--- config.mk ---
export PLATFORM = ihp-sg13g2
export DESIGN_NAME = muldiv_seq
export DESIGN_NICKNAME = d
export VERILOG_FILES = /design/src/rtl/muldiv_seq_pkg.sv /design/src/rtl/muldiv_seq_iter.sv /design/src/rtl/muldiv_seq.sv
export SDC_FILE = /design/constraint.sdc
export NUM_CORES = 2
export LEC_CHECK = 0
export ABC_AREA = 1
export BUFFER_PORTS_ARGS = -buffer_cell sg13g2_buf_2
export CORE_AREA = 18 18 382 385
export CTS_BUF_LIST = sg13g2_buf_8
export DETAILED_ROUTE_END_ITERATION = 8
export DIE_AREA = 0 0 400 403
export SLEW_MARGIN = 20
export SYNTH_ARGS = -nofsm -noshare
export SYNTH_HDL_FRONTEND = slang
export SYNTH_SLANG_ARGS = --single-unit
--- constraint.sdc ---
create_clock -name clk -period 10.6 [get_ports clk]
set_input_delay 1.59 -clock clk [delete_from_list [all_inputs] [get_ports clk]]
set_output_delay 1.59 -clock clk [all_outputs]
set_load 0.05 [all_outputs]
--- src/rtl/muldiv_seq_pkg.sv ---
// pipes: shared execute-stage types for the multiply/divide sequencer.
//   alufunc_t       ALU function codes seen by the execute stage
//   muldiv_state_t  sequencer FSM states
//   MULDIV_ITER_*   iteration counts for 64-bit and word operations
//   is_muldiv()     true for the codes the sequencer accepts
package pipes;

    typedef enum logic [3:0] {
        ALU_ADD, ALU_SUB, ALU_AND, ALU_OR, ALU_XOR, ALU_SLL, ALU_SRL, ALU_SRA,
        ALU_SLT, ALU_SLTU, ALU_MULT, ALU_DIV, ALU_REM, ALU_DIVU, ALU_REMU
    } alufunc_t;

    typedef enum logic [2:0] {
        IDLE, MUL, DIV, FIX, DONE
    } muldiv_state_t;

    localparam int MULDIV_ITER_64 = 64;
    localparam int MULDIV_ITER_32 = 32;

    function automatic logic is_muldiv(input alufunc_t f);
        return f inside {ALU_MULT, ALU_DIV, ALU_REM, ALU_DIVU, ALU_REMU};
    endfunction

endpackage

--- src/rtl/muldiv_seq_iter.sv ---
// muldiv_iter: shift-add multiply / restoring divide datapath registers.
//   clk, reset    clock, async active-high reset
//   i_load        capture initial multiplicand/divisor and shift register
//   i_mcand       multiplicand (mul) or divisor magnitude (div)
//   i_sr          multiplier (mul) or left-aligned dividend magnitude (div)
//   i_mul_step    one shift-add step
//   i_div_step    one restoring-divide step
//   o_prod        low XLEN bits of the running product
//   o_quot        quotient (shift register after the last divide step)
//   o_rem         partial remainder
module muldiv_iter #(
    parameter int XLEN = 64
) (
    input  logic            clk,
    input  logic            reset,
    input  logic            i_load,
    input  logic [XLEN-1:0] i_mcand,
    input  logic [XLEN-1:0] i_sr,
    input  logic            i_mul_step,
    input  logic            i_div_step,
    output logic [XLEN-1:0] o_prod,
    output logic [XLEN-1:0] o_quot,
    output logic [XLEN-1:0] o_rem
);

    logic [XLEN-1:0] r_acc;
    logic [XLEN-1:0] r_rem;
    logic [XLEN-1:0] r_sr;
    logic [XLEN-1:0] r_mcand;

    // Remainder stays below the divisor, so the shifted value needs one extra
    // bit; the top bit of the difference is the borrow.
    logic [XLEN:0] w_shift;
    logic [XLEN:0] w_diff;

    assign w_shift = {r_rem, r_sr[XLEN-1]};
    assign w_diff  = w_shift - {1'b0, r_mcand};

    always_ff @(posedge clk or posedge reset) begin
        if (reset) begin
            r_acc   <= '0;
            r_rem   <= '0;
            r_sr    <= '0;
            r_mcand <= '0;
        end else if (i_load) begin
            r_acc   <= '0;
            r_rem   <= '0;
            r_sr    <= i_sr;
            r_mcand <= i_mcand;
        end else if (i_mul_step) begin
            r_acc   <= r_acc + (r_sr[0] ? r_mcand : '0);
            r_mcand <= r_mcand << 1;
            r_sr    <= r_sr >> 1;
        end else if (i_div_step) begin
            if (!w_diff[XLEN]) begin
                r_rem <= w_diff[XLEN-1:0];
                r_sr  <= {r_sr[XLEN-2:0], 1'b1};
            end else begin
                r_rem <= w_shift[XLEN-1:0];
                r_sr  <= {r_sr[XLEN-2:0], 1'b0};
            end
        end
    end

    assign o_prod = r_acc;
    assign o_quot = r_sr;
    assign o_rem  = r_rem;

endmodule

--- src/rtl/muldiv_seq.sv ---
// muldiv_seq: multi-cycle multiply/divide sequencer for the execute stage.
//   clk, reset    clock, async active-high reset
//   start_valid   execute stage holds a mul/div instruction
//   func          ALU_MULT/DIV/REM/DIVU/REMU (others ignored)
//   is_word       W form: 32-bit operands, sign-extended 32-bit result
//   a, b          rs1 / rs2
//   flush         kill the in-flight operation
//   busy          pipeline stall request (combinational)
//   done          one-cycle result-valid pulse
//   result        product, quotient or remainder
module muldiv_seq
    import pipes::*;
#(
    parameter int XLEN = 64
) (
    input  logic            clk,
    input  logic            reset,
    input  logic            start_valid,
    input  alufunc_t        func,
    input  logic            is_word,
    input  logic [XLEN-1:0] a,
    input  logic [XLEN-1:0] b,
    input  logic            flush,
    output logic            busy,
    output logic            done,
    output logic [XLEN-1:0] result
);

    localparam int HALF = XLEN / 2;

    muldiv_state_t   r_state, w_state_nxt;
    logic [6:0]      r_cnt;
    alufunc_t        r_func;
    logic            r_word;
    logic            r_neg_q;
    logic            r_neg_r;
    logic [XLEN-1:0] r_result;

    // ---- operand prep (input side, used on the accept edge) ----
    logic            w_is_mul, w_is_rem, w_unsigned, w_signed_div;
    logic [XLEN-1:0] w_a_ext, w_b_ext, w_a_mag, w_b_mag, w_min;
    logic            w_sa, w_sb, w_b_zero, w_ovf, w_special, w_accept;
    logic [XLEN-1:0] w_spec_res;

    assign w_is_mul     = (func == ALU_MULT);
    assign w_is_rem     = (func == ALU_REM) || (func == ALU_REMU);
    assign w_unsigned   = (func == ALU_DIVU) || (func == ALU_REMU);
    assign w_signed_div = (func == ALU_DIV) || (func == ALU_REM);

    assign w_a_ext = !is_word  ? a :
                     w_unsigned ? {{HALF{1'b0}}, a[HALF-1:0]} : {{HALF{a[HALF-1]}}, a[HALF-1:0]};
    assign w_b_ext = !is_word  ? b :
                     w_unsigned ? {{HALF{1'b0}}, b[HALF-1:0]} : {{HALF{b[HALF-1]}}, b[HALF-1:0]};

    assign w_sa    = w_signed_div & w_a_ext[XLEN-1];
    assign w_sb    = w_signed_div & w_b_ext[XLEN-1];
    assign w_a_mag = w_sa ? -w_a_ext : w_a_ext;
    assign w_b_mag = w_sb ? -w_b_ext : w_b_ext;

    // Most-negative value at the operation width, as it looks after sign extension.
    assign w_min = is_word ? {{(HALF+1){1'b1}}, {(HALF-1){1'b0}}} : {1'b1, {(XLEN-1){1'b0}}};

    assign w_b_zero   = !w_is_mul && (w_b_ext == '0);
    assign w_ovf      = w_signed_div && (w_a_ext == w_min) && (&w_b_ext);
    assign w_special  = w_b_zero | w_ovf;
    assign w_spec_res = w_b_zero ? (w_is_rem ? w_a_ext : '1)
                                 : (w_is_rem ? '0 : w_a_ext);

    assign w_accept = (r_state == IDLE) && start_valid && !flush && is_muldiv(func);

    // ---- datapath ----
    logic [XLEN-1:0] w_prod, w_quot, w_rem;

    muldiv_iter #(.XLEN(XLEN)) u_iter (
        .clk        (clk),
        .reset      (reset),
        .i_load     (w_accept && !w_special),
        .i_mcand    (w_is_mul ? w_a_ext : w_b_mag),
        // Word divides run 32 steps, so the dividend is left-aligned.
        .i_sr       (w_is_mul ? w_b_ext : (is_word ? {w_a_mag[HALF-1:0], {HALF{1'b0}}} : w_a_mag)),
        .i_mul_step (r_state == MUL),
        .i_div_step (r_state == DIV),
        .o_prod     (w_prod),
        .o_quot     (w_quot),
        .o_rem      (w_rem)
    );

    // ---- FIX: sign correction and W sign-extension ----
    logic [XLEN-1:0] w_raw, w_fix;

    always_comb begin
        w_raw = w_prod;
        case (r_func)
            ALU_DIV, ALU_DIVU: w_raw = r_neg_q ? -w_quot : w_quot;
            ALU_REM, ALU_REMU: w_raw = r_neg_r ? -w_rem : w_rem;
            default:           w_raw = w_prod;
        endcase
    end

    assign w_fix = r_word ? {{HALF{w_raw[HALF-1]}}, w_raw[HALF-1:0]} : w_raw;

    // ---- FSM ----
    always_ff @(posedge clk or posedge reset) begin
        if (reset) r_state <= IDLE;
        else       r_state <= w_state_nxt;
    end

    always_comb begin
        w_state_nxt = r_state;
        case (r_state)
            IDLE: if (w_accept) w_state_nxt = w_special ? DONE : (w_is_mul ? MUL : DIV);
            MUL, DIV: begin
                if (flush)           w_state_nxt = IDLE;
                else if (r_cnt == 1) w_state_nxt = FIX;
            end
            FIX:  w_state_nxt = flush ? IDLE : DONE;
            DONE: w_state_nxt = IDLE;
            default: w_state_nxt = IDLE;
        endcase
    end

    always_ff @(posedge clk or posedge reset) begin
        if (reset) begin
            r_cnt    <= '0;
            r_func   <= ALU_ADD;
            r_word   <= 1'b0;
            r_neg_q  <= 1'b0;
            r_neg_r  <= 1'b0;
            r_result <= '0;
        end else begin
            if (w_accept) begin
                r_cnt   <= is_word ? 7'(MULDIV_ITER_32) : 7'(MULDIV_ITER_64);
                r_func  <= func;
                r_word  <= is_word;
                r_neg_q <= w_sa ^ w_sb;
                r_neg_r <= w_sa;
            end else if ((r_state == MUL || r_state == DIV) && r_cnt != '0) begin
                r_cnt <= r_cnt - 7'd1;
            end

            if (w_accept && w_special)        r_result <= w_spec_res;
            else if (r_state == FIX && !flush) r_result <= w_fix;
        end
    end

    assign busy   = w_accept || (r_state == MUL) || (r_state == DIV) || (r_state == FIX);
    assign done   = (r_state == DONE);
    assign result = r_result;

endmodule

After elaboration in Yosys (flattened, before gate mapping)
Index checks and enable logic that the tools add are counted.
{"block": "word_totals", "reg_bits": 337, "output_inout_bits": 66, "wordCells": 117, "in_bits": 137}
{"block": "op_classes", "bitwise_logic": 4, "reduce_logical": 35, "mux": 42, "add_sub_neg": 7, "eq_ne": 18}
{"cell": "64-bit 2-to-1 mux", "count": 29}
{"cell": "64-bit negator", "count": 4}
{"cell": "64-bit one-hot mux with 2 select lines", "count": 1}
{"cell": "65-bit by 64-bit subtractor with 65-bit output", "count": 1}
{"cell": "64-bit adder", "count": 1}
{"cell": "64-bit equality test", "count": 1}
{"cell": "64-bit zero test", "count": 1}
{"cell": "64-bit AND reduction", "count": 1}
{"cell": "63-bit 2-to-1 mux", "count": 1}
{"cell": "4-bit equality test, second input constant", "count": 9}
{"cell": "7-bit 2-to-1 mux", "count": 3}
{"cell": "3-bit 2-to-1 mux", "count": 5}
{"cell": "1-bit logical AND", "count": 10}
{"cell": "3-bit one-hot mux with 3 select lines", "count": 1}
{"cell": "2-bit nonzero test", "count": 4}
{"cell": "7-bit by 1-bit equality test with 1-bit output, second input constant", "count": 1}
{"cell": "1-bit logical OR", "count": 7}
{"cell": "7-bit nonzero test", "count": 1}
{"cell": "7-bit by 1-bit subtractor with 7-bit output, second input constant", "count": 1}
{"cell": "3-bit by 2-bit equality test with 1-bit output, second input constant", "count": 2}
{"cell": "2-bit OR reduction", "count": 3}
{"cell": "5-bit nonzero test", "count": 1}
{"cell": "2-bit AND reduction", "count": 2}
{"cell": "3-bit by 1-bit equality test with 1-bit output, second input constant", "count": 1}
{"cell": "12 further kinds", "count": 15}

Depth between registers and ports, before layout
{"block": "logic_depth", "word_depth": 12, "ltp_mapped": 53}

By module
From an unflattened synthesis, not the netlist that was laid out.
{"block": "hier_totals", "cells_unflattened": 5719, "hier_area_um2": 61326.8}
{"module": "muldiv_iter", "n_inst": 1, "cells_each": 2997, "area_each_um2": 35130.0}
{"module": "muldiv_seq", "n_inst": 1, "cells_each": 2722, "area_each_um2": 26196.8}

Least setup slack after synthesis
OpenSTA, ideal clock, no wires.
{"block": "synth_timing", "kind": "input port to flip-flop", "start": "in b[2]", "end": "reg u_iter.r_sr[39] (netlist: u_iter.o_quot[39])", "path_buffers": 8, "setup_ps": 127, "path_slack_ps": 5073, "t_required_ps": 10473, "stages": 53, "arrival_ps": 5400, "path_cell_list": "buf_4 -> inv_2 -> nand3_1 -> buf_2 -> nor2_2 -> nand2_2 -> nor2_2 -> nand3_1 -> nor2_2 -> nand2_2 -> nor2_2 -> nand2_2 -> nor3_2 -> nand2_2 -> nor2_2 -> nand2_2 -> nor3_2 -> nand2_2 -> [17 not listed] -> nand2_2 -> nor2b_2 -> inv_2 -> nor2_2 -> nand2b_2 -> buf_4 -> nand2_2 -> nor2_2 -> nor2_2 -> buf_4 -> inv_2 -> buf_8 -> nor2_2 -> buf_8 -> buf_16 -> buf_8 -> nor2_1 -> a22oi_1"}
{"element": "from (decl)", "line": "muldiv_seq.sv:22", "text": "input logic [XLEN-1:0] b,"}
{"element": "to (signal assigned)", "line": "muldiv_seq_iter.sv:48", "text": "r_sr <= i_sr;"}
{"element": "to (signal assigned)", "line": "muldiv_seq_iter.sv:53", "text": "r_sr <= r_sr >> 1;"}
{"element": "to (signal assigned)", "line": "muldiv_seq_iter.sv:57", "text": "r_sr <= {r_sr[XLEN-2:0], 1'b1};"}
{"element": "to (decl)", "line": "muldiv_seq_iter.sv:28", "text": "logic [XLEN-1:0] r_sr;"}

Worst setup path after layout
{"block": "layout_timing", "start": "in b[1]", "end": "reg u_iter.r_rem[10] (netlist: u_iter.o_rem[10])"}
{"block": "layout_via", "elab_chain_cells": 9, "word_cells_on_any_way": 13, "classes_between": "eq/ne (1); mux (3); bitwise (1); reduce/logical (8)"}
{"element": "64-bit 2-to-1 mux", "line": "muldiv_seq.sv:53", "text": "w_unsigned ? {{HALF{1'b0}}, b[HALF-1:0]} : {{HALF{b[HALF-1]}}, b[HALF-1:0]};"}
{"element": "64-bit 2-to-1 mux (*)", "line": "muldiv_seq.sv:52", "text": "assign w_b_ext = !is_word ? b :"}
{"element": "64-bit zero test or 64-bit AND reduction (tied branches)", "line": "muldiv_seq.sv:63, muldiv_seq.sv:64"}
{"element": "1-bit logical AND, on equally long branches", "line": "muldiv_seq.sv:63, muldiv_seq.sv:64"}
{"element": "1-bit OR (*)", "line": "muldiv_seq.sv:65", "text": "assign w_special = w_b_zero | w_ovf;"}
{"element": "1-bit zero test (*)", "line": "muldiv_seq.sv:77", "text": ".i_load (w_accept && !w_special),"}
{"element": "1-bit logical AND (*)", "line": "muldiv_seq.sv:77"}
{"element": "2-bit by 1-bit != test with 1-bit output (no source line) or 2-bit nonzero test (tied branches)"}
{"element": "2-bit AND reduction (no source line)"}
{"element": "to (signal assigned)", "line": "muldiv_seq_iter.sv:56", "text": "r_rem <= w_diff[XLEN-1:0];"}
{"element": "to (signal assigned)", "line": "muldiv_seq_iter.sv:59", "text": "r_rem <= w_shift[XLEN-1:0];"}
{"element": "to (decl)", "line": "muldiv_seq_iter.sv:27", "text": "logic [XLEN-1:0] r_rem;"}
Every way passes the cells marked *; elsewhere a longest branch is shown, timed or not.
A chain may end at the register's enable or synchronous reset.

==> run_results.csv <==
group,metric,value,unit
logic_synthesis,synth_seq_cells,337,
sta,fanout_violations,0,
route,vias_per_cell,6.57,
clock_network,clk_latency,0.35,ns
clock_network,cts.clk_slew.worst_paths,0.03,ns
setup_path,cpPeakStageDelay,0.33,ns
logic_synthesis,synthesis.nets,5416,
logic_synthesis,synth_area_leaders,"dfrbpq_1 28%, nand2_1 11%, o21ai_1 9.0%",
floorplanning,row_count,96,
setup_path,cpMostUsedCell,"nor2_2",
sta,clock.fmax,144,MHz
route,drtIter0Drc,2613,
setup_path,cp-start-kind,"input port",
floorplanning,die_h,403,um
logic_synthesis,synth_simple_gate_area_share,30.3,%
logic_synthesis,synth_cell_type_count,36,
clock_network,holdBufCountCts,0,
setup_path,setup.worst_path.end_class,"register",
clock_network,cts-root-buf,"buf_8",
clock_network,cts_setup_buffers,0,
setup_path,required,10.80,ns
clock_network,cts_sinks,337,
route,drcViolationCount,0,
route,dr.pass1.iters,5,
clock_network,post_cts_resized,0,
power_and_ir_drop,power.density,133,nW/um^2
sta,rsz0062_at_grt,"no",
setup_path,critPathKind,"input port to register",
logic_synthesis,muxShareOfSynthArea,0.0306,%
global_routing,grt_pass1_vias,34799,
hold_path,hold_class,"register to register",
floorplanning,die_x,400,um
floorplanning,core,132000,um^2
sta,slew_headroom,73.0,%
logic_synthesis,synth.cell_area,59300,um^2
finish,drive_above_1_share,6.83,%
sta,drv_slew,0,
finish,multi_input_area,34500,um^2
logic_synthesis,synth_compound_area_share,22.7,%
logic_synthesis,synth_warnings,1,
setup_path,cp.arrival,7.16,ns
place,gp_congestion,0.604,
outcome,status,"complete, no violations",
clock_network,cts_inserted_buffers,52,
clock_network,cts_tree,"done",
floorplanning,n_tap_cell,0,
logic_synthesis,syn_area_per_cell,11.2,um^2
logic_synthesis,synth-xor-area-share,5.26,%
sta,hold_violations,0,
route,finalWirelength,171000,um
logic_synthesis,yosysMostFrequentCell,"nand2_1",
global_routing,track_usage,13.5,%
floorplanning,die_area,161000,um^2
flow_run,cap_violations,0,
global_routing,grt_pass1_wl,250000,um
route,wl_per_cell,31.1,um
route,vias,36214,
place,dp_hpwl,145000,um
setup_path,slowest_stage,"nor2_1",
finish,syn_to_final_growth,2.83,%
sta,fin_crit_sh,65.7,%
global_routing,antenna_found_initial,0,
global_routing,grt_max_degree,9,
finish,regArea,16500,um^2
sta,fin_crit,6.96,ns
global_routing,grt.overflow.total,0,
logic_synthesis,postSynthCellCount,5279,
place,io_buffers,202,
floorplanning,pin_count,203,
floorplanning,start_util,45.0,%
logic_synthesis,ys_seq_area_share,27.9,%
sta,worst_slew_pin_slew,0.677,ns
clock_network,clockBufferDepth,3,
setup_path,timing.rr.start,"u_iter.o_quot[63]",
setup_path,crit_start,"b[1]",
logic_synthesis,synth_top_area_cell,"dfrbpq_1",
route,postRouteAntennaNets,0,
sta,tns,0,ns
finish,antenna_cells,0,
hold_path,min_from,"result[60]",
sta,skew,0.0276,ns
logic_synthesis,yosysTopAreaCellShare,27.9,%
logic_synthesis,synth_common_cells,"899 x nand2_1, 599 x inv_1, 591 x o21ai_1, 569 x nor2_1, 556 x a21oi_1",
clock_network,cts_max_level,3,
logic_synthesis,synthFlopType,"dfrbpq_1",
logic_synthesis,synth_comb_area_leader,"simple AND/OR/NAND/NOR gates",
finish,n_fill_cell,8457,
power_and_ir_drop,leakagePower,4.62,uW
setup_path,cp_max_fo,8,
power_and_ir_drop,peakVddDrop,3.76,mV
place,post_dp_cell_area,59600,um^2
sta,finalSetupViolCount,0,
finish,final_area,61000,um^2
finish,layout.nets,5638,
==> registers in the layout, indices dropped and copies added (netlist names) <==
| signal | flops |
|---|---|
| u_iter.r_mcand | 64 |
| r_cnt | 7 |
| r_func | 4 |
| r_state | 3 |
| r_word | 1 |
| r_neg_r | 1 |
| u_iter.o_rem | 64 |
| r_neg_q | 1 |
| result | 64 |
| u_iter.o_quot | 64 |
| u_iter.o_prod | 64 |
==> power breakdown <==
group,switching [uW],internal (uW),total (uW)
sequential,406,2550,2950
clock,358,404,766
combinational,2950,1410,4360
total,3720,4360,8080
==> per-stage QoR <==
stage,hold WS [ns],setup WS (ns),util [%],power (uW),std cells
final,0.298,3.64,46.2,8080,5508
after global routing,0.313,3.25,46.2,8650,5508
after CTS,0.295,3.88,46.2,8000,5508
after detailed placement,0.284,3.51,45.2,7230,5447
after global placement,0.280,3.65,45.2,7190,5447
after floorplan,0.268,3.13,-,6230,5279
==> worst max-delay path: cells and delay by family <==
family / cells / cell delay [ns]
buffers and inverters: 11 / 1.35
and+or+nand+nor: 37 / 4.07
AOI/OAI and AO/OA: 1 / 0.12
==> final cells by class <==
| type | count | area share, % |
|---|---|---|
| inverters | 639 | 5.94 |
| repair buffers | 627 | 8.07 |
| clock buffers | 58 | 2.24 |
| clock inverters | 3 | 0.0298 |
| flip-flops and latches | 337 | 27.1 |
| multi-input cells | 3844 | 56.6 |
==> cells in the final DEF (no fill, tap or decap), types with 25 or more instances in the layout <==
| cell type | instances |
|---|---|
| nand2_2 | 28 |
| nor2b_1 | 49 |
| inv_2 | 26 |
| nand2_1 | 899 |
| buf_8 | 58 |
| nor2_2 | 32 |
| inv_1 | 601 |
| nand4_1 | 26 |
| xor2_1 | 27 |
| a21oi_1 | 556 |
| buf_2 | 202 |
| xnor2_1 | 188 |
| a22oi_1 | 228 |
| o21ai_1 | 591 |
| a221oi_1 | 25 |
| nand3b_1 | 63 |
| buf_1 | 425 |
| nor3_1 | 107 |
| nor2_1 | 569 |
| nand3_1 | 311 |
| dfrbpq_1 | 337 |
| nand2b_1 | 75 |
==> cells by family after synthesis <==
group,count (synthesis)
flip-flops,337
multiplexers,1
AND/OR/NAND/NOR,2212
buffers and inverters,1098
AO/OA/AOI/OAI,1416
XOR/XNOR,215
==> path summary, 6_finish.rpt <==
kind	cells after the start	to	slack (ns)
setup / recovery	49	u_iter.o_rem[10]	3.64
hold reg to reg	2	result[60]	0.30
min in group asynchronous	2	result[11]	1.58
hold / removal	2	result[60]	0.30
max in group asynchronous	8	u_iter.o_rem[57]	7.38
setup reg to reg	51	u_iter.o_rem[12]	5.49
==> layer usage <==
layer	wire length (um)	track usage, %	up-vias
Metal1	-	-	17957
Metal2	72100	28.9	16708
Metal3	86500	24.6	1508
Metal4	12200	0.786	41
Metal5	676	0.0632	-
No activity file was read; power rests on OpenSTA's default activity.
